==> src/rtl/guess_round_if.sv <==
// Bundles the key/switch/scorer inputs and the display/status outputs of
// one bulls-and-cows turn controller. The controller uses the slave modport;
// the upstream key logic and downstream display use the master side.
interface guess_round_if #(
    parameter int DIGITS = 4
);
    localparam int IDX_W = (DIGITS > 1) ? $clog2(DIGITS) : 1;

    // Upstream keys, switch encoder and combinational scorer
    logic                  start_pulse;
    logic                  confirm_pulse;
    logic                  back_pulse;
    logic                  digit_valid;
    logic [3:0]            digit_in;
    logic                  blink_tick;
    logic [2:0]            count_a_in;
    logic [2:0]            count_b_in;

    // Guess, result and game status towards scorer and LED/HEX logic
    logic [4*DIGITS-1:0]   guess_flat;
    logic [IDX_W-1:0]      guess_idx;
    logic                  dup_err;
    logic [2:0]            result_a;
    logic [2:0]            result_b;
    logic                  result_show;
    logic [2:0]            turn_count;
    logic                  in_entry;
    logic                  win;
    logic                  lose;

    modport master (
        output start_pulse, confirm_pulse, back_pulse, digit_valid, digit_in,
               blink_tick, count_a_in, count_b_in,
        input  guess_flat, guess_idx, dup_err, result_a, result_b,
               result_show, turn_count, in_entry, win, lose
    );

    modport slave (
        input  start_pulse, confirm_pulse, back_pulse, digit_valid, digit_in,
               blink_tick, count_a_in, count_b_in,
        output guess_flat, guess_idx, dup_err, result_a, result_b,
               result_show, turn_count, in_entry, win, lose
    );
endinterface

==> src/rtl/guess_round_ctrl.sv <==
// One player turn of 4-digit bulls-and-cows: digit entry with duplicate
// rejection and backspace, scorer settle wait, timed result display, turn
// accounting and sticky win/lose.
// Optional build macro ALLOW_DUP_DIGITS_EN: when defined, repeated digits are
// accepted and dup_err never pulses.
module guess_round_ctrl #(
    parameter int DIGITS     = 4,
    parameter int MAX_TURNS  = 5,
    parameter int SETTLE_CYC = 2,   // 1..15
    parameter int SHOW_TICKS = 4    // 1..15
) (
    input logic            CLK,
    input logic            RESET,
    guess_round_if.slave   bus
);
    localparam int IDX_W = (DIGITS > 1) ? $clog2(DIGITS) : 1;

    typedef enum logic [2:0] {
        S_IDLE,
        S_ENTRY,
        S_SETTLE,
        S_SHOW,
        S_WIN,
        S_LOSE
    } state_t;

    state_t              state_q,  state_d;
    logic [4*DIGITS-1:0] guess_q,  guess_d;
    logic [IDX_W-1:0]    idx_q,    idx_d;
    logic                dup_err_q, dup_err_d;
    logic [2:0]          res_a_q,  res_a_d;
    logic [2:0]          res_b_q,  res_b_d;
    logic [2:0]          turn_q,   turn_d;
    logic [3:0]          settle_q, settle_d;
    logic [3:0]          tick_q,   tick_d;
    logic                win_q,    win_d;
    logic                lose_q,   lose_d;
    logic                digit_ok;
    logic                is_dup;

    // State register and all datapath registers
    always_ff @(posedge CLK) begin
        // NOTE: the guess digits are an ordinary register bank, so they take
        // their "empty" value on reset like any other state; they are not RAM.
        if (RESET) begin
            state_q   <= S_IDLE;
            guess_q   <= '1;
            idx_q     <= '0;
            dup_err_q <= 1'b0;
            res_a_q   <= '0;
            res_b_q   <= '0;
            turn_q    <= '0;
            settle_q  <= '0;
            tick_q    <= '0;
            win_q     <= 1'b0;
            lose_q    <= 1'b0;
        end else begin
            // NOTE: non-blocking assignments so every register samples the
            // pre-edge values of the others, independent of statement order.
            state_q   <= state_d;
            guess_q   <= guess_d;
            idx_q     <= idx_d;
            dup_err_q <= dup_err_d;
            res_a_q   <= res_a_d;
            res_b_q   <= res_b_d;
            turn_q    <= turn_d;
            settle_q  <= settle_d;
            tick_q    <= tick_d;
            win_q     <= win_d;
            lose_q    <= lose_d;
        end
    end

    // Next-state and datapath update for the turn sequence
    always_comb begin
        // NOTE: every signal gets a hold/idle default up front so no path
        // through the case leaves one unassigned and infers a latch.
        state_d   = state_q;
        guess_d   = guess_q;
        idx_d     = idx_q;
        dup_err_d = 1'b0;
        res_a_d   = res_a_q;
        res_b_d   = res_b_q;
        turn_d    = turn_q;
        settle_d  = settle_q;
        tick_d    = tick_q;
        win_d     = win_q;
        lose_d    = lose_q;
        digit_ok  = bus.digit_valid && (bus.digit_in <= 4'd9);
        is_dup    = 1'b0;

`ifndef ALLOW_DUP_DIGITS_EN
        // Only digits already entered (positions below the cursor) count
        for (int j = 0; j < DIGITS; j++) begin
            if (j < int'(idx_q) && guess_q[4*j +: 4] == bus.digit_in) begin
                is_dup = 1'b1;
            end
        end
`endif

        case (state_q)
            S_IDLE, S_WIN, S_LOSE: begin
                if (bus.start_pulse) begin
                    state_d = S_ENTRY;
                    guess_d = '1;
                    idx_d   = '0;
                    turn_d  = '0;
                    win_d   = 1'b0;
                    lose_d  = 1'b0;
                end
            end

            S_ENTRY: begin
                // Confirm wins over a same-cycle backspace even if the digit is rejected
                if (bus.confirm_pulse) begin
                    if (digit_ok) begin
                        if (is_dup) begin
                            dup_err_d = 1'b1;
                        end else begin
                            guess_d[4*int'(idx_q) +: 4] = bus.digit_in;
                            if (idx_q == IDX_W'(DIGITS - 1)) begin
                                idx_d    = '0;
                                settle_d = 4'(SETTLE_CYC);
                                state_d  = S_SETTLE;
                            end else begin
                                idx_d = idx_q + 1'b1;
                            end
                        end
                    end
                end else if (bus.back_pulse && idx_q != '0) begin
                    guess_d[4*(int'(idx_q) - 1) +: 4] = 4'hF;
                    idx_d = idx_q - 1'b1;
                end
            end

            S_SETTLE: begin
                if (settle_q == 4'd1) begin
                    res_a_d = bus.count_a_in;
                    res_b_d = bus.count_b_in;
                    if (turn_q != 3'(MAX_TURNS)) begin
                        turn_d = turn_q + 3'd1;
                    end
                    tick_d  = '0;
                    state_d = S_SHOW;
                end else begin
                    settle_d = settle_q - 4'd1;
                end
            end

            S_SHOW: begin
                if (bus.confirm_pulse ||
                    (bus.blink_tick && tick_q == 4'(SHOW_TICKS - 1))) begin
                    if (res_a_q == 3'(DIGITS)) begin
                        state_d = S_WIN;
                        win_d   = 1'b1;
                    end else if (turn_q == 3'(MAX_TURNS)) begin
                        state_d = S_LOSE;
                        lose_d  = 1'b1;
                    end else begin
                        state_d = S_ENTRY;
                        guess_d = '1;
                        idx_d   = '0;
                    end
                end else if (bus.blink_tick) begin
                    tick_d = tick_q + 4'd1;
                end
            end

            default: state_d = S_IDLE;
        endcase
    end

    // Outputs come straight from registers or a decode of the state register
    assign bus.guess_flat  = guess_q;
    assign bus.guess_idx   = idx_q;
    assign bus.dup_err     = dup_err_q;
    assign bus.result_a    = res_a_q;
    assign bus.result_b    = res_b_q;
    assign bus.result_show = (state_q == S_SHOW);
    assign bus.turn_count  = turn_q;
    assign bus.in_entry    = (state_q == S_ENTRY);
    assign bus.win         = win_q;
    assign bus.lose        = lose_q;

endmodule

==> src/flat_wrapper.sv <==
// flat-port wrapper written by rule: the top's interface ports become plain ports
module guess_round_ctrl_flat 
#(
    parameter int DIGITS     = 4,
    parameter int MAX_TURNS  = 5,
    parameter int SETTLE_CYC = 2,           
    parameter int SHOW_TICKS = 4            
)
  (CLK, RESET, bus_start_pulse, bus_confirm_pulse, bus_back_pulse, bus_digit_valid, bus_digit_in, bus_blink_tick, bus_count_a_in, bus_count_b_in, bus_guess_flat, bus_guess_idx, bus_dup_err, bus_result_a, bus_result_b, bus_result_show, bus_turn_count, bus_in_entry, bus_win, bus_lose);
  guess_round_if #(.DIGITS(DIGITS)) bus_i ();
  input logic CLK;
  input logic RESET;
  input wire logic [$bits(bus_i.start_pulse)-1:0] bus_start_pulse;
  input wire logic [$bits(bus_i.confirm_pulse)-1:0] bus_confirm_pulse;
  input wire logic [$bits(bus_i.back_pulse)-1:0] bus_back_pulse;
  input wire logic [$bits(bus_i.digit_valid)-1:0] bus_digit_valid;
  input wire logic [$bits(bus_i.digit_in)-1:0] bus_digit_in;
  input wire logic [$bits(bus_i.blink_tick)-1:0] bus_blink_tick;
  input wire logic [$bits(bus_i.count_a_in)-1:0] bus_count_a_in;
  input wire logic [$bits(bus_i.count_b_in)-1:0] bus_count_b_in;
  output wire logic [$bits(bus_i.guess_flat)-1:0] bus_guess_flat;
  output wire logic [$bits(bus_i.guess_idx)-1:0] bus_guess_idx;
  output wire logic [$bits(bus_i.dup_err)-1:0] bus_dup_err;
  output wire logic [$bits(bus_i.result_a)-1:0] bus_result_a;
  output wire logic [$bits(bus_i.result_b)-1:0] bus_result_b;
  output wire logic [$bits(bus_i.result_show)-1:0] bus_result_show;
  output wire logic [$bits(bus_i.turn_count)-1:0] bus_turn_count;
  output wire logic [$bits(bus_i.in_entry)-1:0] bus_in_entry;
  output wire logic [$bits(bus_i.win)-1:0] bus_win;
  output wire logic [$bits(bus_i.lose)-1:0] bus_lose;
  assign bus_i.start_pulse = bus_start_pulse;
  assign bus_i.confirm_pulse = bus_confirm_pulse;
  assign bus_i.back_pulse = bus_back_pulse;
  assign bus_i.digit_valid = bus_digit_valid;
  assign bus_i.digit_in = bus_digit_in;
  assign bus_i.blink_tick = bus_blink_tick;
  assign bus_i.count_a_in = bus_count_a_in;
  assign bus_i.count_b_in = bus_count_b_in;
  assign bus_guess_flat = bus_i.guess_flat;
  assign bus_guess_idx = bus_i.guess_idx;
  assign bus_dup_err = bus_i.dup_err;
  assign bus_result_a = bus_i.result_a;
  assign bus_result_b = bus_i.result_b;
  assign bus_result_show = bus_i.result_show;
  assign bus_turn_count = bus_i.turn_count;
  assign bus_in_entry = bus_i.in_entry;
  assign bus_win = bus_i.win;
  assign bus_lose = bus_i.lose;
  guess_round_ctrl #(.DIGITS(DIGITS), .MAX_TURNS(MAX_TURNS), .SETTLE_CYC(SETTLE_CYC), .SHOW_TICKS(SHOW_TICKS)) u_core (.CLK(CLK), .RESET(RESET), .bus(bus_i));
endmodule
==> config.mk <==
export PLATFORM = asap7
export DESIGN_NAME = guess_round_ctrl_flat
export DESIGN_NICKNAME = d
export VERILOG_FILES = /design/src/rtl/guess_round_if.sv /design/src/rtl/guess_round_ctrl.sv /design/src/flat_wrapper.sv
export SDC_FILE = /design/constraint.sdc
export NUM_CORES = 1
export LEC_CHECK = 0
export BUFFER_PORTS_ARGS = -buffer_cell BUFx3_ASAP7_75t_R
export CORE_MARGIN = 1.5
export CORE_UTILIZATION = 55
export CORNER = TC
export CTS_BUF_LIST = BUFx2_ASAP7_75t_R
export DETAILED_ROUTE_END_ITERATION = 16
export HOLD_SLACK_MARGIN = 6.0
export PLACE_DENSITY_LB_ADDON = 0.3
export SETUP_SLACK_MARGIN = 20.0
export SLEW_MARGIN = 40
export SYNTH_ARGS = -nofsm -noshare
export SYNTH_HDL_FRONTEND = slang
export SYNTH_SLANG_ARGS = --single-unit
export TNS_END_PERCENT = 10
==> constraint.sdc <==
# times in ps, capacitances in fF
create_clock -name CLK -period 360 [get_ports CLK]
set_input_delay 54 -clock CLK [delete_from_list [all_inputs] [get_ports CLK]]
set_output_delay 54 -clock CLK [all_outputs]
set_load 2 [all_outputs]
==> asap7_excerpts/config.mk <==
# Some lines of asap7/config.mk
# The design's config.mk overrides what is set with ?=.
export DONT_USE_CELLS          = *x1p*_ASAP7* *xp*_ASAP7*
export DONT_USE_CELLS          += SDF* ICG*
export IO_PLACER_H             ?= M4
export IO_PLACER_V             ?= M5
export PLACE_DENSITY ?= 0.60
export MIN_ROUTING_LAYER       ?= M2
export MIN_CLK_ROUTING_LAYER   ?= M4
export MAX_ROUTING_LAYER       ?= M7
==> asap7_excerpts/tech.lef <==
# Some lines of asap7/lef/asap7_tech_1x_201209.lef
LAYER M2
  TYPE ROUTING ;
  DIRECTION HORIZONTAL ;
  WIDTH 0.018 ;
  PITCH 0.045 0.036 ;
END M2
LAYER M3
  TYPE ROUTING ;
  DIRECTION VERTICAL ;
  PITCH 0.036 ;
  WIDTH 0.018 ;
END M3
LAYER M4
  TYPE ROUTING ;
  DIRECTION HORIZONTAL ;
  PITCH 0.048 ;
  WIDTH 0.024 ;
END M4
LAYER M5
  TYPE ROUTING ;
  DIRECTION VERTICAL ;
  PITCH 0.048 ;
  WIDTH 0.024 ;
END M5
LAYER M6
  TYPE ROUTING ;
  DIRECTION HORIZONTAL ;
  PITCH 0.064 ;
  WIDTH 0.032 ;
END M6
LAYER M7
  TYPE ROUTING ;
  DIRECTION VERTICAL ;
  PITCH 0.064 ;
  WIDTH 0.032 ;
  TYPE ROUTING ;
  DIRECTION VERTICAL ;
END M7
# Some lines of asap7/lef/asap7sc7p5t_28_R_1x_220121a.lef
SITE asap7sc7p5t
  CLASS CORE ;
  SIZE 0.054 BY 0.270 ;
END asap7sc7p5t
==> asap7_excerpts/setRC.tcl <==
# Some lines of asap7/setRC.tcl
# kohm/um and fF/um, for estimates until the routed wires are extracted.
set_layer_rc -layer M2 -resistance 4.62311E-02 -capacitance 1.84542E-01
set_layer_rc -layer M3 -resistance 3.63251E-02 -capacitance 1.53955E-01
set_layer_rc -layer M4 -resistance 2.03083E-02 -capacitance 1.89434E-01
set_layer_rc -layer M5 -resistance 1.93005E-02 -capacitance 1.71593E-01
set_layer_rc -layer M6 -resistance 1.18619E-02 -capacitance 1.76146E-01
set_layer_rc -layer M7 -resistance 1.25311E-02 -capacitance 1.47030E-01
set_wire_rc -signal -resistance 3.23151E-02 -capacitance 1.73323E-01
set_wire_rc -clock -resistance 5.13971E-02 -capacitance 1.44549E-01
==> asap7_excerpts/cells.lib <==
/* An excerpt, not the whole library; the values are those that the flow read. It holds, for a
   selection of cell families, the type with the most instances after synthesis of the first run. It
   also covers part of the worst setup path after synthesis of the first run. Delay tables are given
   for some arcs of that path. Further tables are examples, with their first few index points only.
   Units and nominal conditions, the same in each file, are given once. Everything else is left out.
   */
/* asap7/lib/NLDM/asap7sc7p5t_AO_RVT_TT_nldm_211120.lib.gz */
library (asap7sc7p5t_AO_RVT_TT_nldm_211120) {
  delay_model : table_lookup;
  capacitive_load_unit (1,ff);
  leakage_power_unit : "1pW";
  time_unit : "1ps";
  voltage_unit : "1V";
  input_threshold_pct_fall : 50;
  input_threshold_pct_rise : 50;
  nom_temperature : 25;
  nom_voltage : 0.7;
  output_threshold_pct_fall : 50;
  output_threshold_pct_rise : 50;
  slew_lower_threshold_pct_fall : 10;
  slew_lower_threshold_pct_rise : 10;
  slew_upper_threshold_pct_fall : 90;
  slew_upper_threshold_pct_rise : 90;
  operating_conditions (PVT_0P7V_25C) {
    process : 1;
    temperature : 25;
    voltage : 0.7;
  }
  cell (AO21x1_ASAP7_75t_R) {
    area : 0.08748;
    leakage_power () {
      value : 121.333;
    }
    pin (Y) {
      direction : output;
      function : "(A1 * A2) + (B)";
    }
    pin (A1) {
      direction : input;
      capacitance : 0.556025;
    }
    pin (A2) {
      direction : input;
      capacitance : 0.57002;
    }
    pin (B) {
      direction : input;
      capacitance : 0.570737;
    }
  }
}
/* asap7/lib/NLDM/asap7sc7p5t_INVBUF_RVT_TT_nldm_220122.lib.gz */
library (asap7sc7p5t_INVBUF_RVT_TT_nldm_211120) {
  cell (INVx1_ASAP7_75t_R) {
    area : 0.04374;
    leakage_power () {
      value : 51.1588;
    }
    pin (Y) {
      direction : output;
      function : "!A";
    }
    pin (A) {
      direction : input;
      capacitance : 0.619928;
    }
  }
}
/* asap7/lib/NLDM/asap7sc7p5t_OA_RVT_TT_nldm_211120.lib.gz */
library (asap7sc7p5t_OA_RVT_TT_nldm_211120) {
  lu_table_template (delay_template_7x7_x1) {
    variable_1 : input_net_transition;
    variable_2 : total_output_net_capacitance;
  }
  cell (OA21x2_ASAP7_75t_R) {
    area : 0.10206;
    pin (Y) {
      direction : output;
      function : "(A1 * B) + (A2 * B)";
      timing () {
        related_pin : "A1";
        timing_sense : positive_unate;
        timing_type : combinational;
        cell_rise (delay_template_7x7_x1) {
          index_1 ("5, 10, 20, 40, 80, 160, 320");
          index_2 ("1.44, 2.88, 5.76, 11.52, 23.04, 46.08, 92.16");
          values ( \
            "21.0349, 24.7127, 31.0961, 42.888, 65.8592, 111.526, 202.702", \
            "22.5516, 26.2269, 32.6024, 44.4034, 67.3865, 113.053, 204.213", \
            "25.8528, 29.4723, 35.859, 47.6353, 70.6087, 116.278, 207.46", \
            "31.4207, 35.1185, 41.488, 53.3278, 76.3307, 122.024, 213.208", \
            "39.0918, 42.889, 49.3248, 61.2205, 84.3366, 130.022, 221.215", \
            "49.5126, 53.5061, 60.0619, 71.9549, 95.0135, 140.977, 232.102", \
            "62.9081, 67.4055, 74.4146, 86.3333, 109.276, 155.125, 246.276" \
          );
        }
      }
    }
    pin (A1) {
      direction : input;
      capacitance : 0.554684;
    }
    pin (A2) {
      direction : input;
      capacitance : 0.584891;
    }
    pin (B) {
      direction : input;
      capacitance : 0.572654;
    }
  }
}
/* asap7/lib/NLDM/asap7sc7p5t_SEQ_RVT_TT_nldm_220123.lib */
library (asap7sc7p5t_SEQ_RVT_TT_nldm_220123) {
  power_lut_template (passive_power_template_7x1) {
    variable_1 : input_transition_time;
  }
  cell (DFFHQNx1_ASAP7_75t_R) {
    area : 0.2916;
    leakage_power () {
      value : 229.737;
    }
    pin (QN) {
      direction : output;
      function : "IQN";
    }
    pin (CLK) {
      direction : input;
      capacitance : 0.474736;
      internal_power () {
        when : "(!D * !QN)";
        fall_power (passive_power_template_7x1) {
          index_1 ("5, 10");
          values ( \
            "0.573837, 0.570405" \
          );
        }
      }
    }
    pin (D) {
      direction : input;
      capacitance : 0.558822;
    }
    ff (IQN,IQNN) {
      clocked_on : "CLK";
      next_state : "!D";
    }
  }
}
/* asap7/lib/NLDM/asap7sc7p5t_SIMPLE_RVT_TT_nldm_211120.lib.gz */
library (asap7sc7p5t_SIMPLE_RVT_TT_nldm_211120) {
  lu_table_template (delay_template_7x7_x1) {
    variable_1 : input_net_transition;
    variable_2 : total_output_net_capacitance;
  }
  cell (NAND2x1_ASAP7_75t_R) {
    area : 0.08748;
    leakage_power () {
      value : 91.2355;
    }
    pin (Y) {
      direction : output;
      function : "(!A) + (!B)";
    }
    pin (A) {
      direction : input;
      capacitance : 0.990183;
    }
    pin (B) {
      direction : input;
      capacitance : 0.990331;
    }
  }
  cell (NAND2x2_ASAP7_75t_R) {
    area : 0.1458;
    pin (Y) {
      direction : output;
      function : "(!A) + (!B)";
      timing () {
        related_pin : "A";
        timing_sense : negative_unate;
        timing_type : combinational;
        cell_fall (delay_template_7x7_x1) {
          index_1 ("5, 10, 20, 40, 80, 160, 320");
          index_2 ("1.44, 2.88, 5.76, 11.52, 23.04, 46.08, 92.16");
          values ( \
            "7.44226, 9.55739, 13.724, 22.0059, 38.5354, 71.5759, 137.668", \
            "8.75903, 10.8969, 15.0795, 23.3684, 39.9211, 72.9752, 139.046", \
            "10.524, 13.0343, 17.5274, 25.8367, 42.3793, 75.4706, 141.546", \
            "13.0704, 16.1821, 21.4643, 30.6183, 47.2899, 80.4041, 146.417", \
            "16.0607, 20.2998, 27.0578, 38.0637, 56.6664, 90.0525, 155.718", \
            "18.7953, 24.8894, 34.2498, 48.8534, 71.4222, 108.513, 175.372", \
            "19.6311, 28.3298, 41.7867, 62.012, 92.0841, 137.895, 212.646" \
          );
        }
      }
    }
    pin (A) {
      direction : input;
      capacitance : 1.92205;
    }
    pin (B) {
      direction : input;
      capacitance : 2.03952;
    }
  }
  cell (NOR2x1_ASAP7_75t_R) {
    area : 0.08748;
    pin (Y) {
      direction : output;
      function : "(!A * !B)";
      timing () {
        related_pin : "A";
        timing_sense : negative_unate;
        timing_type : combinational;
        cell_rise (delay_template_7x7_x1) {
          index_1 ("5, 10, 20, 40, 80, 160, 320");
          index_2 ("0.72, 1.44, 2.88, 5.76, 11.52, 23.04, 46.08");
          values ( \
            "9.49606, 12.3667, 18.0219, 29.2492, 51.6506, 96.4158, 185.878", \
            "11.0345, 13.9278, 19.6124, 30.8605, 53.2708, 98.0424, 187.542", \
            "13.4771, 16.6966, 22.4117, 33.688, 56.1423, 100.93, 190.424", \
            "16.7342, 20.6124, 27.3509, 39.1046, 61.6119, 106.296, 196.011", \
            "20.8504, 25.9927, 34.468, 48.3573, 72.3288, 116.989, 206.751", \
            "25.2769, 32.434, 43.7216, 61.7229, 90.5384, 138.6, 228.136", \
            "29.8446, 39.6717, 55.2448, 79.5158, 115.908, 174.668, 271.132" \
          );
        }
      }
    }
    pin (A) {
      direction : input;
      capacitance : 1.00136;
    }
    pin (B) {
      direction : input;
      capacitance : 1.01718;
    }
  }
}
The excerpt's cells in the synthesized netlist of the first run
Instances and area: INVx1 (count 43, total area 1.881 µm²); DFFHQNx1 (count 41, total area 11.956 µm²); AO21x1 (count 40, total area 3.499 µm²); NAND2x1 (count 22, total area 1.925 µm²); OA21x2 (count 20, total area 2.041 µm²); NOR2x1 (count 12, total area 1.050 µm²); NAND2x2 (count 1, total area 0.146 µm²); types not in the excerpt (31) (count 146, total area 16.271 µm²); all cells (count 325, total area 38.768 µm²).

Slew, load and delay along the worst setup path after synthesis of the first run
OpenSTA, ideal clock, no wires.

Path kind: reg2reg. Launch clock arrival: 0.0 ps.

Arcs: DFFHQNx1 (timing arc CLK->QN, edge in and out rise->rise, input slew 0.0 ps, load capacitance 3.06 fF, arc delay 58.8 ps); BUFx6f (timing arc A->Y, edge in and out rise->rise, input slew 38.7 ps, load capacitance 7.75 fF, arc delay 28.3 ps); NAND2x2 (timing arc A->Y, edge in and out rise->fall, input slew 16.5 ps, load capacitance 1.45 fF, arc delay 9.9 ps); AND5x1 (timing arc D->Y, edge in and out fall->fall, input slew 9.9 ps, load capacitance 1.14 fF, arc delay 25.2 ps); OR4x2 (timing arc B->Y, edge in and out fall->fall, input slew 12.1 ps, load capacitance 3.91 fF, arc delay 52.0 ps); AO221x1 (timing arc A1->Y, edge in and out fall->fall, input slew 26.2 ps, load capacitance 1.20 fF, arc delay 35.6 ps); BUFx6f (timing arc A->Y, edge in and out fall->fall, input slew 15.5 ps, load capacitance 6.76 fF, arc delay 22.5 ps); BUFx12f (timing arc A->Y, edge in and out fall->fall, input slew 12.4 ps, load capacitance 7.70 fF, arc delay 19.8 ps); NOR2x1 (timing arc A->Y, edge in and out fall->rise, input slew 9.8 ps, load capacitance 2.19 fF, arc delay 16.8 ps); OA21x2 (timing arc A1->Y, edge in and out rise->rise, input slew 24.8 ps, load capacitance 0.56 fF, arc delay 25.0 ps).

Arrival: 294.0 ps. Data required time: 342.2 ps. Slack: 48.3 ps.

==> summary.md, run 1 <==
| Metric | Value |
|---|---|
| Post-DR wirelength/cell | `1.79 um` |
| Syn_nets | `342` |
| Initial Util | `57.2%` |
| Status | `finished, final reports clean` |
| First-pass GRT wire length | `about 1.3 mm` |
| R2R cell count | `7` |
| Top Family by Delay on Critical Path | `simple AND/OR/NAND/NOR gates` |
| Yosys warns | `1` |
| Nets | `just under 400` |
| Synth Instances | `325` |
| RSZ-0062 raised after global routing | `false` |
| Max_cap viols | `0` |
| Tcrit/Tclk final | `91.9%` |
| Yosys cell types | `38` |
| Ys async rst share | `0%` |
| M4 wire length | `87 um` |
| Vias in the first global route | `2753` |
| Gpl congestion | `0.560` |
| Buf+Inv Stages, Crit Path | `1` |
| Setup violations, final | `0` |
| Fmax | `about 3000 MHz` |
| Worst R2R Setup Slack | `29 ps` |
| Clk sinks | `41` |
| Design area | `44.4 um2` |
| Detailed Place HPWL | `613 um` |
| P_leak | `43.9 nW` |
| Initial DRC count | `59` |
| Routed vias | `between 3k and 4k` |
| Synth Area per Inst | `about 0.12 um2` |
| Sequential area share after synthesis | `between 30% and 40%` |
| Cts hold-fix bufs | `0` |
| Antenna cell count | `0` |
| Cell repeated most along the worst path | `OR4x2` |
| Critical R2R Capture | `u_core.bus.guess_flat[2]` |
| Crit path kind | `reg2reg` |
| Final Hold Vio Count | `0` |
| Max Buffers Root-to-Sink | `2` |
| CTS buffer count | `5` |
| I/O Buffers | `48` |
| Synth top area share | `30.8%` |
| Tot GR Track Use | `7.47%` |
| M2 WL | `301 um` |
| Drt drc | `0` |
| Instance area at placement | `roughly 44 um2` |
| Later-pin clock latency in the skew report | `56 ps` |
| Slew Viols, Final | `0` |
| Die height | `approximately 11 um` |
| H-tree depth | `2` |
| Largest area contributor in the netlist | `DFFHQNx1` |
| Clock Tree Root | `BUFx2` |
| Mapped Area | `between 30 and 40 um2` |
| Worst slew margin | `71.4%` |
| M3 WL | `355 um` |
| Pin count of the biggest net entering global routing | `23` |
| Die width | `~11 um` |
| Vias per cell | `6.93` |
| Critical Path Fanout Max | `18` |
| Hold_sp | `bus_count_b_in[1]` |
| Max VDD drop | `between 3000 and 4000 uV` |
| FILL cells | `about 400` |
| Cell Chain, Critical Path | `NOR2x2, AND5x1, OR4x2, AO221x1, BUFx3, OR4x2, OA21x2` |
| Top routing layer used | `M5` |
| Pre-antenna DRT Iters | `3` |
| Ys flop type | `DFFHQNx1` |
| Crit path DAT | `384 ps` |
| GRT overflow | `0` |
| Worst setup SP type | `flip-flop` |
| Core Box Area | `about 68 um2` |
| TritonCTS clock tree | `built` |
| Die area | `130 um2` |
| Worst path required time | `414 ps` |
| Row count | `30` |
| Setup_tns | `0 ps` |
| #FFs+latches synth | `41` |
| I/O Pins | `between 40 and 50` |
| Post-route minimum period | `331 ps` |
| Worst setup EP type | `flip-flop` |
| Share of layout cells above drive strength 1 | `40.4%` |
| Worst-path clk slew | `approximately 40 ps` |
| Power density cells | `12500 nW/um2` |
| Worst-Margin Slew | `around 92 ps` |
| Hold depth | `2` |
| Area contributors post-synth | `DFFHQNx1 31%, AO21x1 9.0%, XOR2x2 5.4%` |
| Final Power | `0.554 mW` |
| Crit path largest cell delay | `86 ps` |
| Worst Skew | `6.12 ps` |
| Hold WC Path Type | `in2reg` |
| Post-Route WL | `777 um` |
| Max stage delay cell, worst path | `DFFHQNx2` |
| Antenna-violating nets left | `0` |
| Area Overhead vs Synth | `14.5%` |
| Reg-to-reg critical path startpoint | `u_core.bus.guess_idx[1]` |
| Min-Delay Endpoint | `u_core.bus.result_b[1]` |
## synthesized netlist by cell type, types with 2 or more instances
| library cell | n |
|---|---|
| NOR2x1 | 12 |
| AO21x1 | 40 |
| AO221x1 | 4 |
| AND2x2 | 17 |
| OR3x1 | 14 |
| AND4x1 | 5 |
| AND3x1 | 16 |
| OAI21x1 | 7 |
| DFFHQNx1 | 41 |
| OR4x2 | 5 |
| BUFx6f | 2 |
| AO21x2 | 4 |
| OR2x2 | 4 |
| BUFx3 | 3 |
| BUFx2 | 11 |
| OA21x2 | 20 |
| XNOR2x2 | 3 |
| AO32x1 | 4 |
| INVx1 | 43 |
| BUFx12f | 2 |
| AND5x1 | 6 |
| AOI21x1 | 2 |
| XOR2x2 | 13 |
| NAND2x1 | 22 |
| AOI211x1 | 2 |
| OA211x2 | 9 |
| OR4x1 | 3 |
## stage by stage
step / hold WS (ps) / util, % / instances / setup WS (ps)
floorplan: 56.5 / - / 325 / 48.3
global placement: 58.5 / 64.6 / 426 / 29.8
detailed placement: 59.4 / 64.6 / 426 / 24.1
CTS: 21.3 / 65.5 / 434 / 21.1
global route: 18.9 / 65.5 / 434 / 21.8
finish: 21.8 / 65.5 / 434 / 29.2
## state kept, by name, summed over array words and instances, names as in the netlist, 2 cells and up
name / flops
u_core.bus.result_a: 3
u_core.tick_q: 4
u_core.bus.guess_flat: 16
u_core.bus.guess_idx: 2
u_core.bus.turn_count: 3
u_core.settle_q: 4
u_core.bus.result_b: 3
u_core.state_q: 3
## layout by cell type (no fill, tap or decap), drive strengths merged, types with 2 or more instances in the layout
| cell | n |
|---|---|
| AND2 | 17 |
| AND3 | 16 |
| AND4 | 6 |
| AND5 | 6 |
| AO21 | 44 |
| AO221 | 4 |
| AO32 | 4 |
| AOI21 | 2 |
| AOI211 | 2 |
| BUF | 65 |
| DFFHQN | 41 |
| INV | 47 |
| NAND2 | 23 |
| NOR2 | 13 |
| OA21 | 20 |
| OA211 | 9 |
| OAI21 | 7 |
| OR2 | 5 |
| OR3 | 14 |
| OR4 | 8 |
| XNOR2 | 3 |
| XOR2 | 13 |
## report_power, final
part	switching [mW]	internal (mW)
registers	0.0308	0.173
clock network	0.0454	0.0188
logic	0.148	0.138
total	0.224	0.330
## cell families after synthesis
logic type	count (synthesis)	share of synthesized area [%]
XOR/XNOR	16	6.62
AND/OR/NAND/NOR	110	26.7
buffers and inverters	63	10.1
flip-flops	41	30.8
AO/OA/AOI/OAI	95	25.8
## layout make-up
cell class	count	area, um2	share of cell area [%]
Clock buffer	6	0.437	0.985
Clock inverter	2	0.131	0.296
Inverter	45	2.03	4.56
Multi-Input combinational cell	221	22.9	51.6
Sequential cell	41	12.0	27.0
Tap cell	60	1.75	3.94
Timing Repair Buffer	59	5.16	11.6
## how the worst max path moves through the flow
stage,startpoint,end,slack [ps],cells after the start
floorplan,u_core.bus.guess_idx[0],u_core.bus.guess_flat[0],48,9
global placement,u_core.bus.guess_idx[1],u_core.bus.guess_flat[0],30,7
detailed placement,u_core.bus.guess_idx[1],u_core.bus.guess_flat[2],24,7
CTS,u_core.state_q[1],bus_in_entry,21,5
global route,u_core.bus.guess_idx[1],u_core.bus.guess_flat[0],22,7
finish,u_core.bus.guess_idx[1],u_core.bus.guess_flat[2],29,7
## metal layers
metal  vias to the layer above  global-route usage (%)
M7                           -                       0
M6                           0                       0
M5                           0                    2.43
M4                          33                    2.29
M3                         193                    13.9
M2                        1567                    17.8
M1                        1213                       -
## timing repair
item / CTS / global route
pin swaps: 0 / 0
resized for setup: 1 / 1
setup endpoints to repair: 4 / 1
setup buffers: 0 / 0
No activity file was read; power rests on OpenSTA's default activity.
==> inputs of run 2 (changes only) <==
--- a/config.mk
+++ b/config.mk
@@ -7,10 +7,11 @@
 export LEC_CHECK = 0
 export BUFFER_PORTS_ARGS = -buffer_cell BUFx3_ASAP7_75t_R
 export CORE_MARGIN = 1.5
-export CORE_UTILIZATION = 55
+export CORE_UTILIZATION = 40
 export CORNER = TC
 export CTS_BUF_LIST = BUFx2_ASAP7_75t_R
 export DETAILED_ROUTE_END_ITERATION = 16
+export GPL_TIMING_DRIVEN = 0
 export HOLD_SLACK_MARGIN = 6.0
 export PLACE_DENSITY_LB_ADDON = 0.3
 export SETUP_SLACK_MARGIN = 20.0
==> run 2 against run 1 <==
Against the previous run:
- via count about the same
- worst hold slack better by 2.2 ps
- first-iteration DRC count up 32%
- fmax down 0.78%
- worst setup slack worse by 2.6 ps
- wire length up 7.5%
==> summary.md, run 2 (synthesis gave the netlist of run 1 again) <==
| Metric | Value |
|---|---|
| Status | `finished, final reports clean` |
| Area Overhead vs Synth | `17.8%` |
| Die width | `12.8 um (+13%)` |
| Setup_tns | `0 ps (unchanged)` |
| CTS buffer count | `5 (unchanged)` |
| FILL cells | `528 (+33%)` |
| Hold WC Path Type | `in2reg` |
| Worst setup EP type | `flip-flop` |
| Die height | `12.8 um (+13%)` |
| Critical path startpoint | `u_core.bus.guess_idx[1]` |
| H-tree depth | `2 (unchanged)` |
| Critical Path Fanout Max | `10 (-8)` |
| Initial DRC count | `78 (+32%)` |
| Final cell count without fillers | `452 (+4.1%)` |
| Post-Route WL | `835 um (+7.5%)` |
| Drt drc | `0 (unchanged)` |
| Clock Tree Root | `BUFx2` |
| GR peak layer | `M2` |
| Worst slew margin | `73.5% (+2.1 points)` |
| Detailed Place HPWL | `646 um (+5.3%)` |
| Later-pin clock latency in the skew report | `55 ps (about the same)` |
| GRT overflow | `0 (unchanged)` |
| Antenna-violating nets left | `0 (unchanged)` |
| Routed vias | `3007 (+0.033%)` |
| Fmax | `3000 MHz (-0.78%)` |
| Worst-path clk slew | `37 ps (-3 ps)` |
| Crit path DAT | `377 ps (-8 ps)` |
| I/O Pins | `49 (unchanged)` |
| Final Hold Vio Count | `0 (unchanged)` |
| P_leak | `45.6 nW (+3.9%)` |
| Hold_sp | `bus_count_a_in[2]` |
| Share of layout cells above drive strength 1 | `41.3% (+0.94 points)` |
| Tcrit/Tclk final | `92.6% (+0.72 points)` |
| Slew Viols, Final | `0 (unchanged)` |
| Post-layout utilization of the core | `47.8% (-18 points)` |
| Post-DR wirelength/cell | `1.85 um (+3.2%)` |
| Power density cells | `12500 nW/um2 (+0.49%)` |
| Most frequent cells in the layout | `52 x BUFx3, 42 x INVx1, 40 x AO21x1, 40 x DFFHQNx1, 22 x NAND2x1` |
| Vias in the first global route | `2803 (+1.8%)` |
| Grt M2 use | `15.0% (-2.8 points)` |
| Worst Skew | `5.58 ps (-0.545 ps)` |
| Final Power | `0.572 mW (+3.3%)` |
| Die area | `165 um2 (+27%)` |
| First-pass GRT wire length | `1.34 mm (+6.8%)` |
| Initial Util | `40.6% (-17 points)` |
| Max_cap viols | `0 (unchanged)` |
| Crit path kind | `reg2reg` |
| Gpl congestion | `0.561 (+0.30%)` |
| I/O Buffers | `47 (-2.1%)` |
| RSZ-0062 raised after global routing | `true` |
| Grt M3 use | `11.7% (-2.2 points)` |
| Worst-Margin Slew | `84.8 ps (-6.84 ps)` |
| Placed cells | `444 (+4.2%)` |
| Cts hold-fix bufs | `0 (unchanged)` |
| Max Buffers Root-to-Sink | `2 (unchanged)` |
| Clk sinks | `41 (unchanged)` |
| Row count | `36 (+20%)` |
| Tot GR Track Use | `6.21% (-1.3 points)` |
| Largest register FFs | `16 (unchanged)` |
| Worst setup SP type | `flip-flop` |
| Vias per cell | `6.65 (-4.0%)` |
| Worst path required time | `403 ps (-10 ps)` |
| Max VDD drop | `3560 uV (+13%)` |
| Nets | `398 (+2.1%)` |
| Core Box Area | `95.5 um2 (+41%)` |
| Setup violations, final | `0 (unchanged)` |
| Post-route minimum period | `333 ps (+2.61 ps)` |
| Reg-to-reg critical path startpoint | `u_core.bus.guess_idx[1]` |
| Pre-antenna DRT Iters | `4 (+1)` |
| Most common cell after layout, fill and taps aside | `BUFx3` |
| Antenna cell count | `0 (unchanged)` |
| Grt M4 use | `1.30% (-0.99 points)` |
| TritonCTS clock tree | `built` |
| Pin count of the biggest net entering global routing | `12 (-48%)` |
==> run 2: cell types whose count changed in the layout (fill, tap and decap cells not counted) <==
cell / previous run / this run
BUFx6f: 0 / 2
INVx1: 43 / 42
BUFx3: 59 / 52
BUFx2: 6 / 15
DFFHQNx2: 2 / 1
INVx3: 1 / 0
BUFx4f: 0 / 1
BUFx12f: 0 / 2
DFFHQNx1: 39 / 40
INVx2: 2 / 3
==> run 2: routing by layer <==
metal | vias to the layer above | wire (um)
M1 | 1227 | -
M7 | - | 0
M6 | 0 | 0
M2 | 1593 | 356
M3 | 146 | 391
M4 | 41 | 52
M5 | 0 | 34
==> run 2: path summary, 6_finish.rpt <==
path                               to  slack (ps)  cells past startpoint
max reg2reg  u_core.bus.guess_flat[2]          27                      9
min            u_core.bus.result_a[2]          24                      2
max          u_core.bus.guess_flat[2]          27                      9
min reg2reg           u_core.bus.lose          57                      1
==> run 2: final cells by class <==
cell class	count	area, um2	area share (%)
flip-flops and latches	41	12.0	26.2
well taps	72	2.10	4.60
clock buffers	5	0.365	0.798
repair buffers	49	4.29	9.39
plain buffers	18	1.92	4.22
clock inverters	1	0.0583	0.128
multi-input cells	221	22.9	50.2
inverters	45	2.04	4.47
==> run 2: worst max-delay path, stage by stage (launching register included) <==
cell and delay (ps):
DFFHQNx1 66, BUFx12f 25, NOR2x2 12, AND5x1 32, OR4x2 52, AO221x1 38
BUFx6f 24, BUFx12f 21, NOR2x1 20, OA21x2 27
==> run 2: stage by stage <==
| step | hold WS, ps | area [um2] | setup WS (ps) |
|---|---|---|---|
| final | 24.1 | 45.7 | 26.6 |
| after global routing | 18.1 | 45.7 | 19.3 |
| after CTS | 22.0 | 45.4 | 24.8 |
| after detailed placement | 58.9 | 45.0 | 26.6 |
| after global placement | 58.6 | 45.0 | 26.2 |
| after floorplan | 56.5 | 38.8 | 48.3 |
==> run 2: power by group <==
| group | leakage [nW] | internal, mW | switching, mW | total [mW] |
|---|---|---|---|---|
| clock network | 0.392 | 0.0150 | 0.0428 | 0.0578 |
| registers | 8.98 | 0.172 | 0.0226 | 0.195 |
| logic | 36.3 | 0.158 | 0.162 | 0.320 |
==> run 2: repair_timing <==
action / CTS / global route
endpoints found under the setup margin: 1 / 5
setup buffers: 0 / 2
gates resized for setup: 1 / 3
pin swaps: 0 / 1
